### src/rtl/clk_1_module.sv
// Input stage of the CRC pipeline: gathers 15 nibbles into a 60-bit job, issues it downstream and
// registers the returned result. Define CRC_IN_TIMEOUT_EN to discard partial frames after pGAP_MAX idle cycles.
`timescale 1ns/1ps
module clk_1_module #(
    parameter int unsigned pGAP_MAX = 16
) (
    input  logic        clk_1,
    input  logic        rst_n,
    input  logic        in_valid,
    output logic        in_ready,
    input  logic [3:0]  in_data,
    input  logic        in_CRC,
    input  logic        in_mode,
    output logic [59:0] clk1_message,
    output logic        clk1_CRC,
    output logic        clk1_mode,
    output logic        clk1_flag,
    input  logic [59:0] clk2_out,
    input  logic        clk2_flag,
    output logic        out_valid,
    output logic [59:0] out_data,
    output logic        timeout_err
);

    typedef enum logic [1:0] {
        IDLE    = 2'd0,
        COLLECT = 2'd1,
        ISSUE   = 2'd2,
        WAIT    = 2'd3
    } state_t;

    state_t      state_q, state_d;
    logic [3:0]  cnt_q, cnt_d;
    logic [59:0] msg_q, msg_d;
    logic        crc_q, crc_d;
    logic        mode_q, mode_d;
    logic        flag_q, flag_d;
    logic [59:0] out_data_q, out_data_d;
    logic        out_valid_q, out_valid_d;
    logic        accept;

    // A zero limit would time out a frame before it could ever receive a second beat.
    if (pGAP_MAX < 1) begin : g_bad_gap_max
        $error("clk_1_module: pGAP_MAX must be at least 1");
    end

    assign in_ready = (state_q == IDLE) || (state_q == COLLECT);
    assign accept   = in_valid && in_ready;

`ifdef CRC_IN_TIMEOUT_EN
    localparam int unsigned GAP_W = $clog2(pGAP_MAX + 1);
    localparam logic [GAP_W-1:0] GAP_LAST = GAP_W'(pGAP_MAX - 1);

    logic [GAP_W-1:0] gap_q, gap_d;
    logic             tmo_q, tmo_d;
`endif

    always_comb begin
        state_d     = state_q;
        cnt_d       = cnt_q;
        msg_d       = msg_q;
        crc_d       = crc_q;
        mode_d      = mode_q;
        out_data_d  = out_data_q;
        out_valid_d = 1'b0;
`ifdef CRC_IN_TIMEOUT_EN
        gap_d       = '0;
        tmo_d       = 1'b0;
`endif
        case (state_q)
            IDLE: begin
                if (accept) begin
                    crc_d   = in_CRC;
                    mode_d  = in_mode;
                    msg_d   = {msg_q[55:0], in_data};
                    cnt_d   = 4'd1;
                    state_d = COLLECT;
                end
            end
            COLLECT: begin
                if (accept) begin
                    msg_d = {msg_q[55:0], in_data};
                    cnt_d = cnt_q + 4'd1;
                    if (cnt_q == 4'd14) begin
                        state_d = ISSUE;
                    end
                end
`ifdef CRC_IN_TIMEOUT_EN
                // The pGAP_MAX-th consecutive empty cycle drops the partial frame.
                else if (gap_q == GAP_LAST) begin
                    cnt_d   = 4'd0;
                    tmo_d   = 1'b1;
                    state_d = IDLE;
                end else begin
                    gap_d = gap_q + 1'b1;
                end
`endif
            end
            ISSUE: begin
                state_d = WAIT;
            end
            WAIT: begin
                if (clk2_flag) begin
                    out_data_d  = clk2_out;
                    out_valid_d = 1'b1;
                    cnt_d       = 4'd0;
                    state_d     = IDLE;
                end
            end
            default: begin
                state_d = IDLE;
            end
        endcase
        flag_d = (state_d == ISSUE);
    end

    always_ff @(posedge clk_1 or negedge rst_n) begin
        if (!rst_n) begin
            state_q     <= IDLE;
            cnt_q       <= '0;
            msg_q       <= '0;
            crc_q       <= 1'b0;
            mode_q      <= 1'b0;
            flag_q      <= 1'b0;
            out_data_q  <= '0;
            out_valid_q <= 1'b0;
        end else begin
            state_q     <= state_d;
            cnt_q       <= cnt_d;
            msg_q       <= msg_d;
            crc_q       <= crc_d;
            mode_q      <= mode_d;
            flag_q      <= flag_d;
            out_data_q  <= out_data_d;
            out_valid_q <= out_valid_d;
        end
    end

`ifdef CRC_IN_TIMEOUT_EN
    always_ff @(posedge clk_1 or negedge rst_n) begin
        if (!rst_n) begin
            gap_q <= '0;
            tmo_q <= 1'b0;
        end else begin
            gap_q <= gap_d;
            tmo_q <= tmo_d;
        end
    end

    assign timeout_err = tmo_q;
`else
    assign timeout_err = 1'b0;
`endif

    assign clk1_message = msg_q;
    assign clk1_CRC     = crc_q;
    assign clk1_mode    = mode_q;
    assign clk1_flag    = flag_q;
    assign out_valid    = out_valid_q;
    assign out_data     = out_data_q;

endmodule
### config.mk
export PLATFORM = asap7
export DESIGN_NAME = clk_1_module
export DESIGN_NICKNAME = d
export VERILOG_FILES = /design/src/rtl/clk_1_module.sv
export SDC_FILE = /design/constraint.sdc
export NUM_CORES = 1
export LEC_CHECK = 0
export BUFFER_PORTS_ARGS = -buffer_cell BUFx2_ASAP7_75t_R
export CAP_MARGIN = 20
export CORE_MARGIN = 1.5
export CORE_UTILIZATION = 57
export CORNER = BC
export CTS_CLUSTER_DIAMETER = 20
export DETAILED_ROUTE_END_ITERATION = 12
export PLACE_DENSITY = 0.92
export SETUP_SLACK_MARGIN = 2.0
export SLEW_MARGIN = 20
export SYNTH_ARGS = -nofsm -noshare
export SYNTH_HDL_FRONTEND = slang
export SYNTH_SLANG_ARGS = --single-unit
export TNS_END_PERCENT = 30
### constraint.sdc
# times in ps, capacitances in fF
create_clock -name clk_1 -period 250 [get_ports clk_1]
set_clock_uncertainty 10 [all_clocks]
set_input_delay 75 -clock clk_1 [delete_from_list [all_inputs] [get_ports clk_1]]
set_output_delay 75 -clock clk_1 [all_outputs]
set_load 2 [all_outputs]
==> results of run 1 <==
==> per-layer routing <==
layer / share of wire [%] / GRT usage [%] / wire, um
M3: 45 / 18.9 / 885
M6: 0 / 0 / 0
M5: 5.4 / 3.83 / 105
M4: 18 / 6.60 / 345
M2: 31 / 21.9 / 610
M7: 0 / 0 / 0
==> power groups by stage <==
stage,logic (mW),clock network [mW],registers [mW]
floorplan,1.25,0,1.57
global placement,1.77,0,1.59
detailed placement,1.79,0,1.60
CTS,1.79,0.826,1.58
global route,1.87,0.853,1.60
finish,1.78,0.823,1.58
==> placed cells by master, fill, tap and decap left out, drive strengths merged <==
master,Yosys,final
TIELO,1,1
OR4,61,61
OA21,118,118
XNOR2,1,1
OR2,1,1
AND5,1,1
BUF,42,240
NOR2,3,3
AO21,9,9
AO22,1,1
AND3,6,6
DFFASRHQN,130,130
OA31,1,1
NAND2,58,58
AND4,5,5
AO211,3,3
TIEHI,1,130
INV,132,135
OR3,2,2
AND2,1,1
==> state kept, by name, indices dropped and copies added (netlist names) <==
signal,flops
clk1_CRC,1
cnt_q,4
clk1_mode,1
state_q,2
clk1_message,60
clk1_flag,1
out_data,60
out_valid,1
==> layout make-up <==
cell class                 instances  area [um2]  share of cell area, %
multi-input combinational        271        27.2                   24.3
clock buffer                      27        4.83                   4.31
tie                              131        5.73                   5.12
tap                               88        2.57                   2.29
inverter                         132        5.79                   5.17
sequential                       130        49.3                   44.1
clock inverter                     3       0.219                  0.196
timing repair buffer             213        16.3                   14.6
==> worst max path at each step <==
stage	start	to	slack [ps]	depth (start not counted)
2_1_floorplan	in_valid	clk1_message[18]$_DFFE_PN0P_	64	6
3_3_place_gp	clk2_flag	out_data[33]$_DFFE_PN0P_	47	5
5_1_grt	state_q[1]$_DFF_PN0_	in_ready	10	1
4_1_cts	state_q[1]$_DFF_PN0_	in_ready	15	1
3_5_place_dp	in_valid	clk1_message[59]$_DFFE_PN0P_	46	5
6_report	state_q[1]$_DFF_PN0_	in_ready	16	1
==> cells in the mapped netlist (all sizes together) <==
master,instances
XNOR2,1
AND5,1
TIEHI,1
NAND2,58
AND3,6
BUF,42
AND4,5
NOR2,3
OR3,2
INV,132
AO211,3
AND2,1
OR2,1
DFFASRHQN,130
TIELO,1
OA31,1
AO21,9
AO22,1
OA21,118
OR4,61
==> logic make-up after synthesis <==
| family | share of synthesized area (%) |
|---|---|
| buf+inv | 10.7 |
| flops | 57.5 |
| compound gates | 16.2 |
| other cells | 0.102 |
| xor+xnor | 0.187 |
| simple gates | 15.3 |
==> per-stage QoR <==
stage          hold slack, ps  cells  total power [mW]  setup slack (ps)
6_report                 13.5    995              4.19              15.9
2_1_floorplan            36.8    706              2.81              64.4
4_1_cts                  16.4    995              4.20              15.3
3_5_place_dp             37.6    965              3.38              46.1
3_3_place_gp             37.1    965              3.36              47.0
5_1_grt                  13.3    995              4.32              10.5
==> flow_summary.ini, run 1 <==
[status]
outcome = finished, final reports clean

[die]
core_um2 = 145
rows = 44
fp.dieW_um = 15.3
die_area_um2 = 233
die_h_um = 15.3
start_util_pct = 59.1
io_pins = 196

[timing]
fin_crit_sh_pct = 93.7
rsz0062_at_grt = false
totalNegativeSetupSlack_ps = 0
slew_headroom_pct = 68.3
fin_crit_ps = 234
fmax_mhz = 4270
finalSetupViolations = 0
worstMarginPinSlew_ps = 102
hold_viol = 0
drv_slew = 0

[clock_network]
cts.sinks = 130
clockBufferDepth = 2
cts-root-buf = BUFx4
cts_buffers = 17
cts_hold_buf = 0
cts-resized-gates = 0
cts_setup_buffers = 0
tritoncts = done
path_clk_slew_ps = 10
htree_levels = 4
clock_latency_ps = 60

[setup_path]
cp_data_required_time_ps = 165
worst_ep_arrival_time_ps = 149
path_cells = BUFx2
path_buf_inv = 1
rr_startpoint = state_q[1]$_DFF_PN0_
crit_family = flip-flops
r2r-end = out_data[29]$_DFFE_PN0P_
crit_slowest_cell = DFFASRHQNx1
cp-end-kind = output pin
max_stage_delay_ps = 62
path_max_fanout = 7
rr_worst_depth = 4
crit_path_start_kind = register
regToRegSetupSlack_ps = 41
worstSetupPathType = register to output pin

[yosys]
avgSynthCellArea_um2 = 0.149
synth_top_area_share_pct = 57.5
synthDistinctLibCells = 23
synth_area_leaders = DFFASRHQNx1, OA21x2, OR4x1
yosysWarnings = 1
synth_top_area_cell = DFFASRHQNx1
postSynthCellCount = 577
ys_seq_area_share_pct = 57.5
syn-cell-area_um2 = 85.7
synth_seq_cells = 130

[placement]
dpl_cell_area_um2 = 107
io_buffers = 194
dp_hpwl_um = 1480
globalplace.congestion = 0.593

[finish]
nFillCells = 664
layout-drive-gt1-share_pct = 40.7
syn_to_final_growth_pct = 30.5
final_nets = 966
fin_util_pct = 77.2
finalInstanceArea_um2 = 112
antennaDiodeCount = 0

[pwr]
pwr-share-comb_pct = 42.6
p_int_mw = 2.78
clkPwrFrac_pct = 19.7
swShare_pct = 33.7
peakVddDrop_v = 0.00837
powerDensity_nw_per_um2 = 37400
leakagePower_nw = 55.2
seqPwrFrac_pct = 37.8
switchingPower_mw = 1.41

[hold_path]
hold_path.class = input pin to asynchronous set/reset pin

[route]
vias = 6426
wl_um = 1950
ant_nets = 0
drc = 0
vias_per_cell = 6.46
drt_iter0_drc = 192
wl_per_cell_um = 1.96
firstDrtPassIters = 4

[global_routing]
grt_pass1_wl_um = 3050
grt_pass1_vias = 6023
grt_overflow = 0
grt_start_max_net_pins = 48
track_usage_pct = 10.3

[job]
maxCapViolCount = 0
Note: power is estimated with default switching activity, not from simulation.
==> run 2: changes to the inputs <==
- GPL_ROUTABILITY_DRIVEN: unset -> 0
- RECOVER_POWER: unset -> 50
==> flow_summary.ini, run 2 (same netlist as run 1, synthesis figures left out) <==
[clock_network]
cts.sinks = 130
clockBufferDepth = 2
clock_latency_ps = 61
htree_levels = 4
cts-resized-gates = 0
cts_setup_buffers = 0
cts_hold_buf = 0
tritoncts = done
path_clk_slew_ps = 10
cts-root-buf = BUFx4
cts_buffers = 17

[hold_path]
hold_path.class = input pin to register
whs_path_depth = 2
hold-path-endpoint = clk1_CRC$_DFFE_PN0P_
min-delay-start = in_CRC

[setup_path]
worstSetupPathType = register to output pin
cp_data_required_time_ps = 165
max_stage_delay_ps = 59
path_cells = BUFx2
regToRegSetupSlack_ps = 20
crit_slowest_cell = DFFASRHQNx1
path_buf_inv = 1
rr_worst_depth = 4
worst_ep_arrival_time_ps = 145
crit_path_start_kind = register
cp-end-kind = output pin
rr_startpoint = state_q[1]$_DFF_PN0_
r2r-end = clk1_message[46]$_DFFE_PN0P_
path_max_fanout = 7
crit_family = flip-flops

[global_routing]
grt_start_max_net_pins = 48
grt_pass1_vias = 6023
grt_overflow = 0
track_usage_pct = 10.3
grt_pass1_wl_um = 3050

[finish]
antennaDiodeCount = 0
final_common_cell = BUFx2
layout_common_cells = BUFx2, INVx1, DFFASRHQNx1, TIEHIx1, OA21x2
multiInputGateArea_um2 = 27.1
final-seq-area_um2 = 49.3
fin_util_pct = 76.7
nFillCells = 675
final_nets = 966
syn_to_final_growth_pct = 29.8
layout-drive-gt1-share_pct = 40.7

[status]
outcome = finished, final reports clean

[route]
drt_iter0_drc = 148
vias = 6458
dr_wl_m4_um = 355
vias_per_cell = 6.49
wl_um = 1950
drc = 0
ant_nets = 0
firstDrtPassIters = 4
wl_per_cell_um = 1.96
wl_m2_um = 609
m3_length_um = 879

[timing]
finalSetupViolations = 0
fin_crit_sh_pct = 92.0
slew_headroom_pct = 58.5
fin_crit_ps = 230
fmax_mhz = 4350
drv_slew = 0
worstMarginPinSlew_ps = 133
totalNegativeSetupSlack_ps = 0
rsz0062_at_grt = false
hold_viol = 0

[pwr]
leakagePower_nw = 54.3
powerDensity_nw_per_um2 = 37600
peakVddDrop_v = 0.00828
power_mw = 4.18

[die]
fp.dieW_um = 15.3
start_util_pct = 59.1
die_h_um = 15.3
rows = 44
io_pins = 196
die_area_um2 = 233
core_um2 = 145

[job]
maxCapViolCount = 0

[placement]
io_buffers = 194
dp_hpwl_um = 1480
-- run 2: changes by cell type in the layout (fill, tap and decap cells not counted) --
cell,previous run,this run
AND2x2,0,1
BUFx6f,8,2
BUFx3,12,4
AND2x4,1,0
BUFx2,197,211
-- run 2: worst max path at each step --
stage | startpoint | end | slack [ps] | cells after the start
final | state_q[1]$_DFF_PN0_ | in_ready | 20 | 1
after CTS | state_q[1]$_DFF_PN0_ | in_ready | 15 | 1
after detailed placement | in_valid | clk1_message[59]$_DFFE_PN0P_ | 46 | 5
after global placement | clk2_flag | out_data[33]$_DFFE_PN0P_ | 47 | 5
after floorplan | in_valid | clk1_message[18]$_DFFE_PN0P_ | 64 | 6
after global routing | state_q[1]$_DFF_PN0_ | in_ready | 14 | 1
-- run 2: power breakdown --
group	internal, mW	switching, mW	leakage [nW]
logic	0.871	0.904	33.8
clock network	0.527	0.296	4.59
registers	1.37	0.210	15.9
total	2.77	1.41	54.3
-- run 2: layer usage --
| metal | track usage, % | part of all wire, % | vias to the layer above |
|---|---|---|---|
| M1 | - | - | 2351 |
| M2 | 21.9 | 31 | 3406 |
| M3 | 18.9 | 45 | 582 |
| M4 | 6.60 | 18 | 119 |
| M5 | 3.83 | 5.5 | 0 |
| M6 | 0 | 0 | 0 |
| M7 | 0 | 0 | - |
-- run 2: final cells by class --
type,count,area share [%]
clock buffers,27,4.34
clock inverters,3,0.197
inverters,132,5.20
multi-input cells,271,24.4
flip-flops and latches,130,44.3
well taps,88,2.31
tie cells,131,5.15
repair buffers,213,14.1
-- run 2: metrics by stage --
step	hold slack (ps)	std cells	setup slack (ps)	cell area [um2]
CTS	16.4	995	15.3	112
global route	14.7	995	13.6	111
finish	17.5	995	19.9	111
global placement	37.1	965	47.0	107
floorplan	36.8	706	64.4	91.4
detailed placement	37.6	965	46.1	107
